## src/rtl/arithmetic_fu_pipe.sv

```systemverilog
// ---------------------------------------------------------------------------
// arithmetic_fu_pipe
//
// Purpose:
//   Pipelined integer arithmetic functional unit for an out-of-order core.
//   Executes ADD, SUB, SLT, SLTU, LUI and AUIPC. Any other uop is flagged
//   illegal and still travels through the pipe carrying its ROB and
//   destination tags, so the ROB can raise the exception in order.
//   The result is computed combinationally into stage 1. Stages 2..STAGES
//   only move data along. Backpressure from writeback stalls the last stage.
//   Empty upstream stages keep filling (bubble collapse), so ready_in only
//   drops when every stage holds a valid op.
//
// Parameters:
//   XLEN           datapath width
//   ROB_SIZE       ROB entries          (tag width $clog2(ROB_SIZE))
//   PHYS_REG_SIZE  physical registers   (tag width $clog2(PHYS_REG_SIZE))
//   UOP_SIZE       uop encoding space   (uop width $clog2(UOP_SIZE))
//   STAGES         pipeline depth, 1..4
//
// Ports:
//   clk           single clock, all state updates on the rising edge
//   rst           synchronous active-high reset, beats flush and valid_in
//   flush         kills every in-flight op and the op issued this cycle
//   valid_in      issue request
//   ready_in      FU can accept an op this cycle
//   uop           operation select
//   rob_entry_in  ROB tag of the issued op
//   dest_reg_in   physical destination tag of the issued op
//   rs1, rs2, pc  operands (rs2 carries the immediate for LUI/AUIPC)
//   valid_out     result valid (last stage valid)
//   ready_out     writeback accepts the result this cycle
//   result        computed value, 0 when valid_out is 0
//   illegal_out   uop not supported, 0 when valid_out is 0
//   rob_entry     ROB tag of the result, 0 when valid_out is 0
//   dest_reg      destination tag of the result, 0 when valid_out is 0
//   inflight      number of valid stages, 0..STAGES
// ---------------------------------------------------------------------------
module arithmetic_fu_pipe #(
    parameter int XLEN          = 32,
    parameter int ROB_SIZE      = 256,
    parameter int PHYS_REG_SIZE = 256,
    parameter int UOP_SIZE      = 16,
    parameter int STAGES        = 2
) (
    input  logic                             clk,
    input  logic                             rst,
    input  logic                             flush,
    input  logic                             valid_in,
    output logic                             ready_in,
    input  logic [$clog2(UOP_SIZE)-1:0]      uop,
    input  logic [$clog2(ROB_SIZE)-1:0]      rob_entry_in,
    input  logic [$clog2(PHYS_REG_SIZE)-1:0] dest_reg_in,
    input  logic [XLEN-1:0]                  rs1,
    input  logic [XLEN-1:0]                  rs2,
    input  logic [XLEN-1:0]                  pc,
    output logic                             valid_out,
    input  logic                             ready_out,
    output logic [XLEN-1:0]                  result,
    output logic                             illegal_out,
    output logic [$clog2(ROB_SIZE)-1:0]      rob_entry,
    output logic [$clog2(PHYS_REG_SIZE)-1:0] dest_reg,
    output logic [2:0]                       inflight
);

    localparam int UOP_W  = $clog2(UOP_SIZE);
    localparam int ROB_W  = $clog2(ROB_SIZE);
    localparam int PREG_W = $clog2(PHYS_REG_SIZE);

    localparam logic [UOP_W-1:0] UOP_ADD   = UOP_W'(0);
    localparam logic [UOP_W-1:0] UOP_SUB   = UOP_W'(1);
    localparam logic [UOP_W-1:0] UOP_SLT   = UOP_W'(2);
    localparam logic [UOP_W-1:0] UOP_SLTU  = UOP_W'(3);
    localparam logic [UOP_W-1:0] UOP_LUI   = UOP_W'(4);
    localparam logic [UOP_W-1:0] UOP_AUIPC = UOP_W'(5);

    // Stage storage. Index 0 is stage 1 (compute), index STAGES-1 drives
    // the outputs. Payload fields are kept at zero whenever valid is 0.
    logic [STAGES-1:0] st_valid;
    logic [XLEN-1:0]   st_result  [STAGES];
    logic              st_illegal [STAGES];
    logic [ROB_W-1:0]  st_rob     [STAGES];
    logic [PREG_W-1:0] st_dest    [STAGES];

    logic [STAGES-1:0] advance;
    logic              accept;
    logic [XLEN-1:0]   calc_result;
    logic              calc_illegal;

    // Decode and execute the issued op. Arithmetic wraps mod 2^XLEN and
    // the compares return a zero-extended 0/1. Unsupported uops give 0 and
    // raise the illegal flag.
    always_comb begin
        calc_result  = '0;
        calc_illegal = 1'b0;
        case (uop)
            UOP_ADD:   calc_result = rs1 + rs2;
            UOP_SUB:   calc_result = rs1 - rs2;
            UOP_SLT:   calc_result = XLEN'($signed(rs1) < $signed(rs2));
            UOP_SLTU:  calc_result = XLEN'(rs1 < rs2);
            UOP_LUI:   calc_result = rs2;
            UOP_AUIPC: calc_result = pc + rs2;
            default: begin
                calc_result  = '0;
                calc_illegal = 1'b1;
            end
        endcase
    end

    // A stage may take new contents when it is empty or the stage after it
    // is moving too. Unrolled, that means stage i advances when writeback
    // is ready or any stage from i to the end is empty. Writing it in that
    // closed form avoids a combinational chain through the advance vector.
    always_comb begin
        logic all_full;
        advance  = '0;
        all_full = 1'b1;
        for (int i = 0; i < STAGES; i++) begin
            all_full = 1'b1;
            for (int j = 0; j < STAGES; j++) begin
                if (j >= i) begin
                    all_full = all_full & st_valid[j];
                end
            end
            advance[i] = ready_out | ~all_full;
        end
    end

    assign ready_in = advance[0];
    assign accept   = valid_in & ready_in;

    // Pipeline registers. Reset and flush both empty every stage and zero
    // the payloads; reset is tested first so it wins. Otherwise each
    // advancing stage copies its predecessor (which is already zero when
    // empty), and stage 1 loads the freshly computed op or a clean bubble.
    // A stalled stage simply holds, which freezes the outputs.
    always_ff @(posedge clk) begin
        if (rst || flush) begin
            st_valid <= '0;
            for (int i = 0; i < STAGES; i++) begin
                st_result[i]  <= '0;
                st_illegal[i] <= 1'b0;
                st_rob[i]     <= '0;
                st_dest[i]    <= '0;
            end
        end else begin
            for (int i = STAGES - 1; i >= 1; i--) begin
                if (advance[i]) begin
                    st_valid[i]   <= st_valid[i-1];
                    st_result[i]  <= st_result[i-1];
                    st_illegal[i] <= st_illegal[i-1];
                    st_rob[i]     <= st_rob[i-1];
                    st_dest[i]    <= st_dest[i-1];
                end
            end
            if (advance[0]) begin
                if (accept) begin
                    st_valid[0]   <= 1'b1;
                    st_result[0]  <= calc_result;
                    st_illegal[0] <= calc_illegal;
                    st_rob[0]     <= rob_entry_in;
                    st_dest[0]    <= dest_reg_in;
                end else begin
                    st_valid[0]   <= 1'b0;
                    st_result[0]  <= '0;
                    st_illegal[0] <= 1'b0;
                    st_rob[0]     <= '0;
                    st_dest[0]    <= '0;
                end
            end
        end
    end

    // Occupancy is derived straight from the stage valids, so it changes
    // on the same edge as the stages themselves.
    always_comb begin
        inflight = 3'd0;
        for (int i = 0; i < STAGES; i++) begin
            if (st_valid[i]) begin
                inflight = inflight + 3'd1;
            end
        end
    end

    // The last stage is the output port.
    assign valid_out   = st_valid[STAGES-1];
    assign result      = st_result[STAGES-1];
    assign illegal_out = st_illegal[STAGES-1];
    assign rob_entry   = st_rob[STAGES-1];
    assign dest_reg    = st_dest[STAGES-1];

endmodule
```

## config.mk

```make
export PLATFORM = asap7
export DESIGN_NAME = arithmetic_fu_pipe
export DESIGN_NICKNAME = d
export VERILOG_FILES = /design/src/rtl/arithmetic_fu_pipe.sv
export SDC_FILE = /design/constraint.sdc
export NUM_CORES = 1
export LEC_CHECK = 0
export BUFFER_PORTS_ARGS = -buffer_cell BUFx4_ASAP7_75t_R
export CAP_MARGIN = 20
export CORE_ASPECT_RATIO = 0.8
export CORE_MARGIN = 1
export CORE_UTILIZATION = 41
export CORNER = TC
export DETAILED_ROUTE_END_ITERATION = 8
export PLACE_DENSITY_LB_ADDON = 0.1
export SYNTH_ARGS = -nofsm -noshare
export SYNTH_HDL_FRONTEND = slang
export SYNTH_SLANG_ARGS = --single-unit
```

## constraint.sdc

```tcl
# times in ps, capacitances in fF
create_clock -name clk -period 810 [get_ports clk]
set_input_delay 40.5 -clock clk [delete_from_list [all_inputs] [get_ports clk]]
set_output_delay 40.5 -clock clk [all_outputs]
set_load 2 [all_outputs]
```

== Yosys cells after proc, flatten, opt, wreduce, memory -nomap -nowiden ==
Memories as Yosys holds them, arrays and structs flattened.
Cells that the tools add are included.

* $add $sub $neg: 4
* $mul: 0
* Divide/modulo/power cells: 0
* $lt $le $gt $ge: 2
* Equality and inequality tests: 5
* Shifts and indexed selects: 0
* Muxes and demuxes: 29
* Bitwise gates (word level): 18
* Reduce and logical (&&, ||, !) cells: 3

{| class="wikitable"
|+ Operator list
! kind !! number
|-
| case mux 32 bit (6 select lines) || 1
|-
| 2-to-1 mux 32 bit || 3
|-
| adder 32 bit || 2
|-
| < comparator 32 bit || 2
|-
| 2-to-1 mux 8 bit || 6
|-
| subtractor 32 bit || 1
|-
| 2-to-1 mux 1 bit || 18
|-
| bitwise OR 1 bit || 14
|-
| equality test 4 x 2 -> 1 bit, second input constant || 2
|-
| equality test 4 x 3 -> 1 bit, second input constant || 2
|-
| OR reduction 6 bit || 1
|-
| equality test 4 x 1 -> 1 bit, second input constant || 1
|-
| zero test 4 bit || 1
|-
| adder 3 x 1 -> 3 bit, second input constant || 1
|-
| 2-to-1 mux 3 bit || 1
|-
| bitwise AND 1 bit || 2
|-
| inverter 1 bit || 2
|-
| logical OR 1 bit || 1
|}

* Register bits: 2
* Bits in latches: 0
* Bits in writable memories: 98
* Memory bits (read-only): 0
* Input port bits: 121
* Word-level logic and storage cells: 67
* Memories kept: 4

{| class="wikitable"
|+ Memories
! memory !! words !! width !! read ports !! clocked after Yosys merged registers in !! wr ports !! line !! source
|-
| st_result || 2 || 32 || 2 || 0 || 2 || 80 || <nowiki>logic [XLEN-1:0] st_result [STAGES];</nowiki>
|-
| st_dest || 2 || 8 || 2 || 0 || 2 || 83 || <nowiki>logic [PREG_W-1:0] st_dest [STAGES];</nowiki>
|-
| st_rob || 2 || 8 || 2 || 0 || 2 || 82 || <nowiki>logic [ROB_W-1:0] st_rob [STAGES];</nowiki>
|-
| st_illegal || 2 || 1 || 2 || 0 || 2 || 81 || <nowiki>logic st_illegal [STAGES];</nowiki>
|}

== Depth between registers and ports, before layout ==
Gate-level depths: netlist of the first run.

* Word-level depth: 10
* Gate-level depth with buffers: 17

== Worst setup path after synthesis of the first run ==
OpenSTA, ideal clock, no wires.

* Kind: in2reg
* From: input uop[2]
* To: memory st_result[0][28]
* Setup time: 20.4 ps
* Data arrival time: 494.1 ps
* Setup slack: 295.5 ps
* Cell stages on the path: 17
* Buffers on the path: 2
* Cells stage by stage: BUFx6f -> AND2x4 -> BUFx6f -> AND3x1 -> OR2x2 -> FAx1 -> INVx1 -> OA31x2 -> OA33x2 -> AO221x1 -> AO32x1 -> AO32x1 -> AO21x2 -> AND5x1 -> AOI211x1 -> XNOR2x1 -> AO221x1

{| class="wikitable"
|+ RTL lines
! element !! line !! source
|-
| from (decl) || 51 || <nowiki>input logic [$clog2(UOP_SIZE)-1:0] uop,</nowiki>
|-
| to (decl) || 80 ||
|}

==> reports/metrics.cfg, run 1 <==
[drt]
ant_nets=0
drc=0
finalWirelength_um=3900
firstDrtPassIters=4
wl_m3_um=1840
wl_m2_um=1630
via_per_inst=8.09
routedWlPerCell_um=2.65
vias=11900
drt_iter0_drc=260
route.m4.wl_um=271

[setup_path]
end_kind=flip-flop
crit_arrival_ps=585
path_max_fanout=31
critPathKind=in2reg
worstPathRequired_ps=865
reg2reg_slack_ps=304
worst_setup_path_start_kind=input port

[timing]
rsz0062_at_grt=no
final.setup_skew_ps=4.32
tightest_slew_ps=236
final-max-slew-violation-count=0
finalHoldViolations=0
fmax_mhz=1890
slew_headroom=0.262
finalSetupViolations=0
fin_crit_sh=0.655
holdWs_ps=12.6
tns_ps=0
post-route-min-period_ps=530

[logic_synthesis]
yosys_warnings=1
synth_fp_nets=1359
synth_ff_type=DFFHQNx1
ys_types=47
synth-seq-cells=100
synth_most_common_cell=INVx1
synth_area_leaders=DFFHQNx1 (20%), XNOR2x2 (8.2%), AO21x1 (7.1%)
yosys.area.top_type=DFFHQNx1
syn_area_per_cell_um2=0.116
syn_inst=1235
async_flop_share=0
netlist.area_leader.share=0.203
syn-cell-area_um2=143
netlist_top_cells_count=INVx1 (147), AO21x1 (117), DFFHQNx1 (100), AND3x1 (84), AND2x2 (81)
seq_area_frac_synth=0.203

[grt]
grt_pass1_wl_um=5880
grt_usage=0.108
grt_max_degree=54
grt_pass1_vias=10900
overflow=0

[clocking]
root_buffer=BUFx4
clk_latency_ps=67
ctsResizeCount=0
cts.clk_slew.worst_paths_ps=31
cts.sinks=100
cts_setup_buffers=0
cts_made_buffers=9
cts_buffer_depth=2
cts.htree.levels=3
cts_tree=done
postCtsHoldBufs=0

[floorplanning]
fp.dieArea_um2=429
core-area_um2=343
fp.dieH_um=18.7
start_util=0.417
dieWidth_um=22.9
fp-row-count=61
pin_count=175

[place]
place_congestion=0.597
numPortBuffers=173
dp_hpwl_um=3060

[cells_and_area]
drive_above_1_share=0.426
fin_nets=1468
syn_to_final_growth_pct=12.3
diodes=0

[pwr]
power_leakage_nw=140
vdd_drop_max_mv=1.56
pwr_density_cell_nw_per_um2=2660

[flow_run]
max_cap_violations=0

[min_path]
hp-class=in2reg

[status]
status=finished clean

-- placed cells by master, fill, tap and decap left out, types with 6 or more instances in the layout --
cell	synthesis	final
INVx1	147	146
BUFx3	7	8
AO221x1	26	26
AND2x2	81	81
NAND2x1	69	69
AND3x1	84	84
OAI21x1	18	18
NOR2x1	32	32
OR2x2	24	24
XNOR2x2	73	73
AO21x1	117	117
NOR3x1	6	6
AO22x1	10	10
OA211x2	12	12
OR3x1	27	27
AO32x1	12	12
BUFx4	0	182
OR4x1	21	21
AND4x1	23	23
DFFHQNx1	100	100
AOI21x1	11	11
OAI22x1	57	57
MAJx2	73	73
XOR2x2	26	26
OA21x2	66	66
-- per-layer routing --
metal,vias up,GRT usage,part of all wire
M7,-,0,0
M6,0,0,0
M5,0,0.0271,0.042
M4,148,0.0221,0.069
M3,647,0.215,0.47
M2,6589,0.259,0.42
M1,4519,-,-
-- power breakdown --
part | switching (mW) | internal [mW] | total, mW | leakage (nW)
clock | 0.0532 | 0.0411 | 0.0943 | 2.69
combinational | 0.0876 | 0.0960 | 0.184 | 115
sequential | 0.00190 | 0.148 | 0.150 | 22.0
total | 0.143 | 0.285 | 0.428 | 140
-- state kept, by name (all words and copies together), names as in the netlist --
| signal | count |
|---|---|
| st_illegal | 2 |
| st_dest | 16 |
| st_rob | 16 |
| st_valid | 2 |
| st_result | 64 |
-- cells by family (layout without fill, tap and decap cells) --
group / Yosys count / count (layout) / share of synthesized area
simple gates: 376 / 376 / 0.240
compound gates: 351 / 351 / 0.283
buf+inv: 231 / 345 / 0.0903
xor+xnor: 100 / 100 / 0.112
flops: 100 / 100 / 0.203
fa+ha+maj: 76 / 76 / 0.0711
other cells: 1 / 1 / 0.000305
-- metrics by stage --
| stage | utilization | cell area, um2 | power, mW | worst slack (ps) | cells |
|---|---|---|---|---|---|
| finish | 0.469 | 161 | 0.428 | 280 | 1471 |
| global route | 0.469 | 161 | 0.441 | 272 | 1471 |
| CTS | 0.469 | 161 | 0.429 | 293 | 1471 |
| detailed placement | 0.463 | 159 | 0.339 | 216 | 1455 |
| global placement | 0.462 | 159 | 0.339 | 224 | 1454 |
| floorplan | - | 143 | 0.304 | 295 | 1235 |
-- cell type report --
| type | count | area [um2] |
|---|---|---|
| clock buffer | 11 | 1.56 |
| multi-input combinational | 903 | 101 |
| sequential | 100 | 29.2 |
| timing repair buffer | 182 | 18.5 |
| fill | 1933 | 182 |
| tie | 1 | 0.0437 |
| clock inverter | 5 | 0.481 |
| inverter | 147 | 6.44 |
| tap | 122 | 3.56 |
-- critical path: stages --
cell	delay, ps
BUFx4	27
OR2x2	58
OA211x2	54
OR2x2	27
FAx1	30
INVx1	21
OA31x2	27
OA33x2	40
AO221x1	35
AO32x1	38
AO32x1	41
AO21x2	31
AND5x1	26
AOI211x1	20
XNOR2x1	24
AO221x1	26
-- worst paths after layout --
kind,start,endpoint,cells past startpoint
setup / recovery,uop[1],st_result[0][28],16
hold / removal,rob_entry_in[4],st_rob[0][4],3
setup reg to reg,st_valid[1],st_result[0][14],7
hold reg to reg,st_result[0][6],st_result[1][6],1
No activity file was read; power rests on OpenSTA's default activity.
==> run 2: changes to the inputs <==
Clock period 810 ps to 437 ps, I/O delays scaled along.
==> reports/metrics.cfg, run 2 (synthesized netlist as in run 1, its figures left out) <==
[status]
status=finished clean

[drt]
ant_nets=0  ; unchanged
firstDrtPassIters=4  ; unchanged
route.m4.wl_um=290  ; +7.0%
vias=12700  ; +6.8%
via_per_inst=7.50  ; -7.3%
routedWlPerCell_um=2.35  ; -11%
routed.top_layer=M5
drc=0  ; unchanged
finalWirelength_um=3990  ; +2.2%
wl_m2_um=1640  ; +0.74%
drt_iter0_drc=293  ; +13%
wl_m3_um=1940  ; +5.5%

[timing]
final-max-slew-violation-count=0  ; unchanged
holdWs_ps=7.11  ; -5.49 ps
fin_crit_sh=0.974
worst_slack_ps=11.2  ; -269 ps
tightest_slew_ps=165  ; -70.8 ps
rsz0062_at_grt=no
tns_ps=0  ; unchanged
final.setup_skew_ps=5.03  ; +0.703 ps
post-route-min-period_ps=426
finalSetupViolations=0  ; unchanged
slew_headroom=0.483  ; +0.221
fmax_mhz=2350
finalHoldViolations=0  ; unchanged

[cells_and_area]
regArea_um2=29.2  ; unchanged
final_cell_mix=BUFx3 (202), BUFx4 (180), INVx1 (145), AO21x1 (117), DFFHQNx1 (100)
fin_util=0.527  ; +0.0580
layout.cells.non_filler=1694  ; +15%
diodes=0  ; unchanged
reg.largest.list=st_result x64, st_dest x16, st_rob x16
fin_nets=1691  ; +15%
largest_register_ffs=64  ; unchanged
largest_register=st_result
stdcell_area_um2=181  ; +12%
syn_to_final_growth_pct=26.2
multi_input_area_um2=101  ; +0.14%
drive_above_1_share=0.508  ; +0.0821
layout_commonest_cell=BUFx3
n_fill_cell=1989  ; +2.9%

[floorplanning]
pin_count=175  ; unchanged
dieWidth_um=22.9  ; unchanged
fp-row-count=61  ; unchanged
fp.dieH_um=18.7  ; unchanged
fp.dieArea_um2=429  ; unchanged
start_util=0.417  ; unchanged
core-area_um2=343  ; unchanged

[clocking]
cts.clk_slew.worst_paths_ps=33  ; +2 ps
cts.sinks=100  ; unchanged
cts.htree.levels=3  ; unchanged
clk_latency_ps=67  ; about the same
root_buffer=BUFx4
cts_buffer_depth=2  ; unchanged
cts_made_buffers=9  ; unchanged
cts_tree=done

[setup_path]
worst_setup_path_start_kind=input port
startpoint=uop[3]
slowest_stage=OA33x2
timing.rr.start=st_valid[1]
end_kind=flip-flop
reg2reg_slack_ps=114  ; -190 ps
cp_top_family=compound AO/OA/AOI/OAI gates
cp_num_buf_inv=2  ; unchanged
path_max_fanout=4  ; -87%
r2r_end=st_result[0][31]
crit_chain=BUFx4f, OR2x6, OA211x2, OR2x2, FAx1, INVx1, OA31x2, OA33x2, AO21x1, AO221x1, AO21x1, AO221x1, XOR2x2, AND3x1, OA31x2, OR3x1
worst-r2r-cell-count=6  ; -1
worstPathRequired_ps=492  ; -372 ps
max_stage_delay_ps=40  ; -17 ps
critPathKind=in2reg
crit_cells=16  ; unchanged
crit_arrival_ps=481  ; -104 ps

[place]
dp_hpwl_um=3260  ; +6.6%
dpl_worst_slack_ps=-66.6  ; -283 ps
placed_area_um2=177  ; +12%
place_congestion=0.598  ; +0.10%
numPortBuffers=173  ; unchanged
place_inst=1657  ; +14%

[pwr]
vdd_drop_max_mv=2.83  ; +81%
power_leakage_nw=166  ; +19%
pwr_density_cell_nw_per_um2=4700  ; +77%
swShare=0.322  ; -0.0114
p_int_mw=0.576  ; +100%
clkPwrFrac=0.198  ; -0.022
p_seq_frac=0.326  ; -0.024
total_power_mw=0.850  ; +99%
pwr-share-comb=0.476  ; +0.046
switchingPower_mw=0.274  ; +92%

[min_path]
hp-class=in2reg
holdPathEnd=st_result[0][24]
hold_start=rs2[24]
hold_path_depth=4  ; +1

[grt]
grt_pass1_wl_um=6080  ; +3.3%
overflow=0  ; unchanged
grt_usage=0.111  ; +0.00294
grt_pass1_vias=11700  ; +7.7%
grt_max_degree=40  ; -26%

[flow_run]
max_cap_violations=0  ; unchanged

-- run 2: cell count changes in the layout (fill, tap and decap cells not counted), sizes merged --
cell,delta
INV,-2
BUF,+225
-- run 2: cell type report --
class / instances / area share
tap: 122 / 0.0197
clock buffer: 13 / 0.00911
tie: 1 / 0.000242
timing repair buffer: 405 / 0.212
clock inverter: 3 / 0.00161
inverter: 147 / 0.0357
multi-input combinational: 903 / 0.560
sequential: 100 / 0.161
-- run 2: worst max path at each step --
| stage | to | slack (ps) |
|---|---|---|
| floorplan | st_result[0][30] | -52 |
| global placement | st_result[0][30] | -65 |
| detailed placement | st_result[0][30] | -67 |
| CTS | st_result[0][28] | 8 |
| global route | st_result[0][28] | 1 |
| finish | st_result[0][30] | 11 |
-- run 2: repair_timing --
item | 4_1_cts | 5_1_grt
setup endpoints to repair | 0 | 2
setup buffers | 0 | 2
resized for setup | 0 | 3
hold buffers | 18 | 1
endpoints found under the hold margin | 17 | 1
-- run 2: worst reg2reg max path, stage delays in order, from the launching register on --
cell and delay, ps:
DFFHQNx1 82, NOR3x1 29, INVx2 15, AO21x1 70
INVx1 54, AO22x1 38, OA33x2 35
-- run 2: per-layer routing --
metal	GRT usage	vias to the layer above
M7	0	-
M6	0	0
M5	0.0179	0
M4	0.0241	127
M3	0.230	644
M2	0.263	6973
M1	-	4966
-- run 2: power by group through the flow --
stage                     registers (mW)  logic [mW]  clock network (mW)
after floorplan                    0.289       0.275                   0
after global placement             0.290       0.398                   0
after detailed placement           0.289       0.398                   0
after CTS                          0.278       0.402               0.170
after global routing               0.278       0.420               0.177
final                              0.277       0.405               0.168
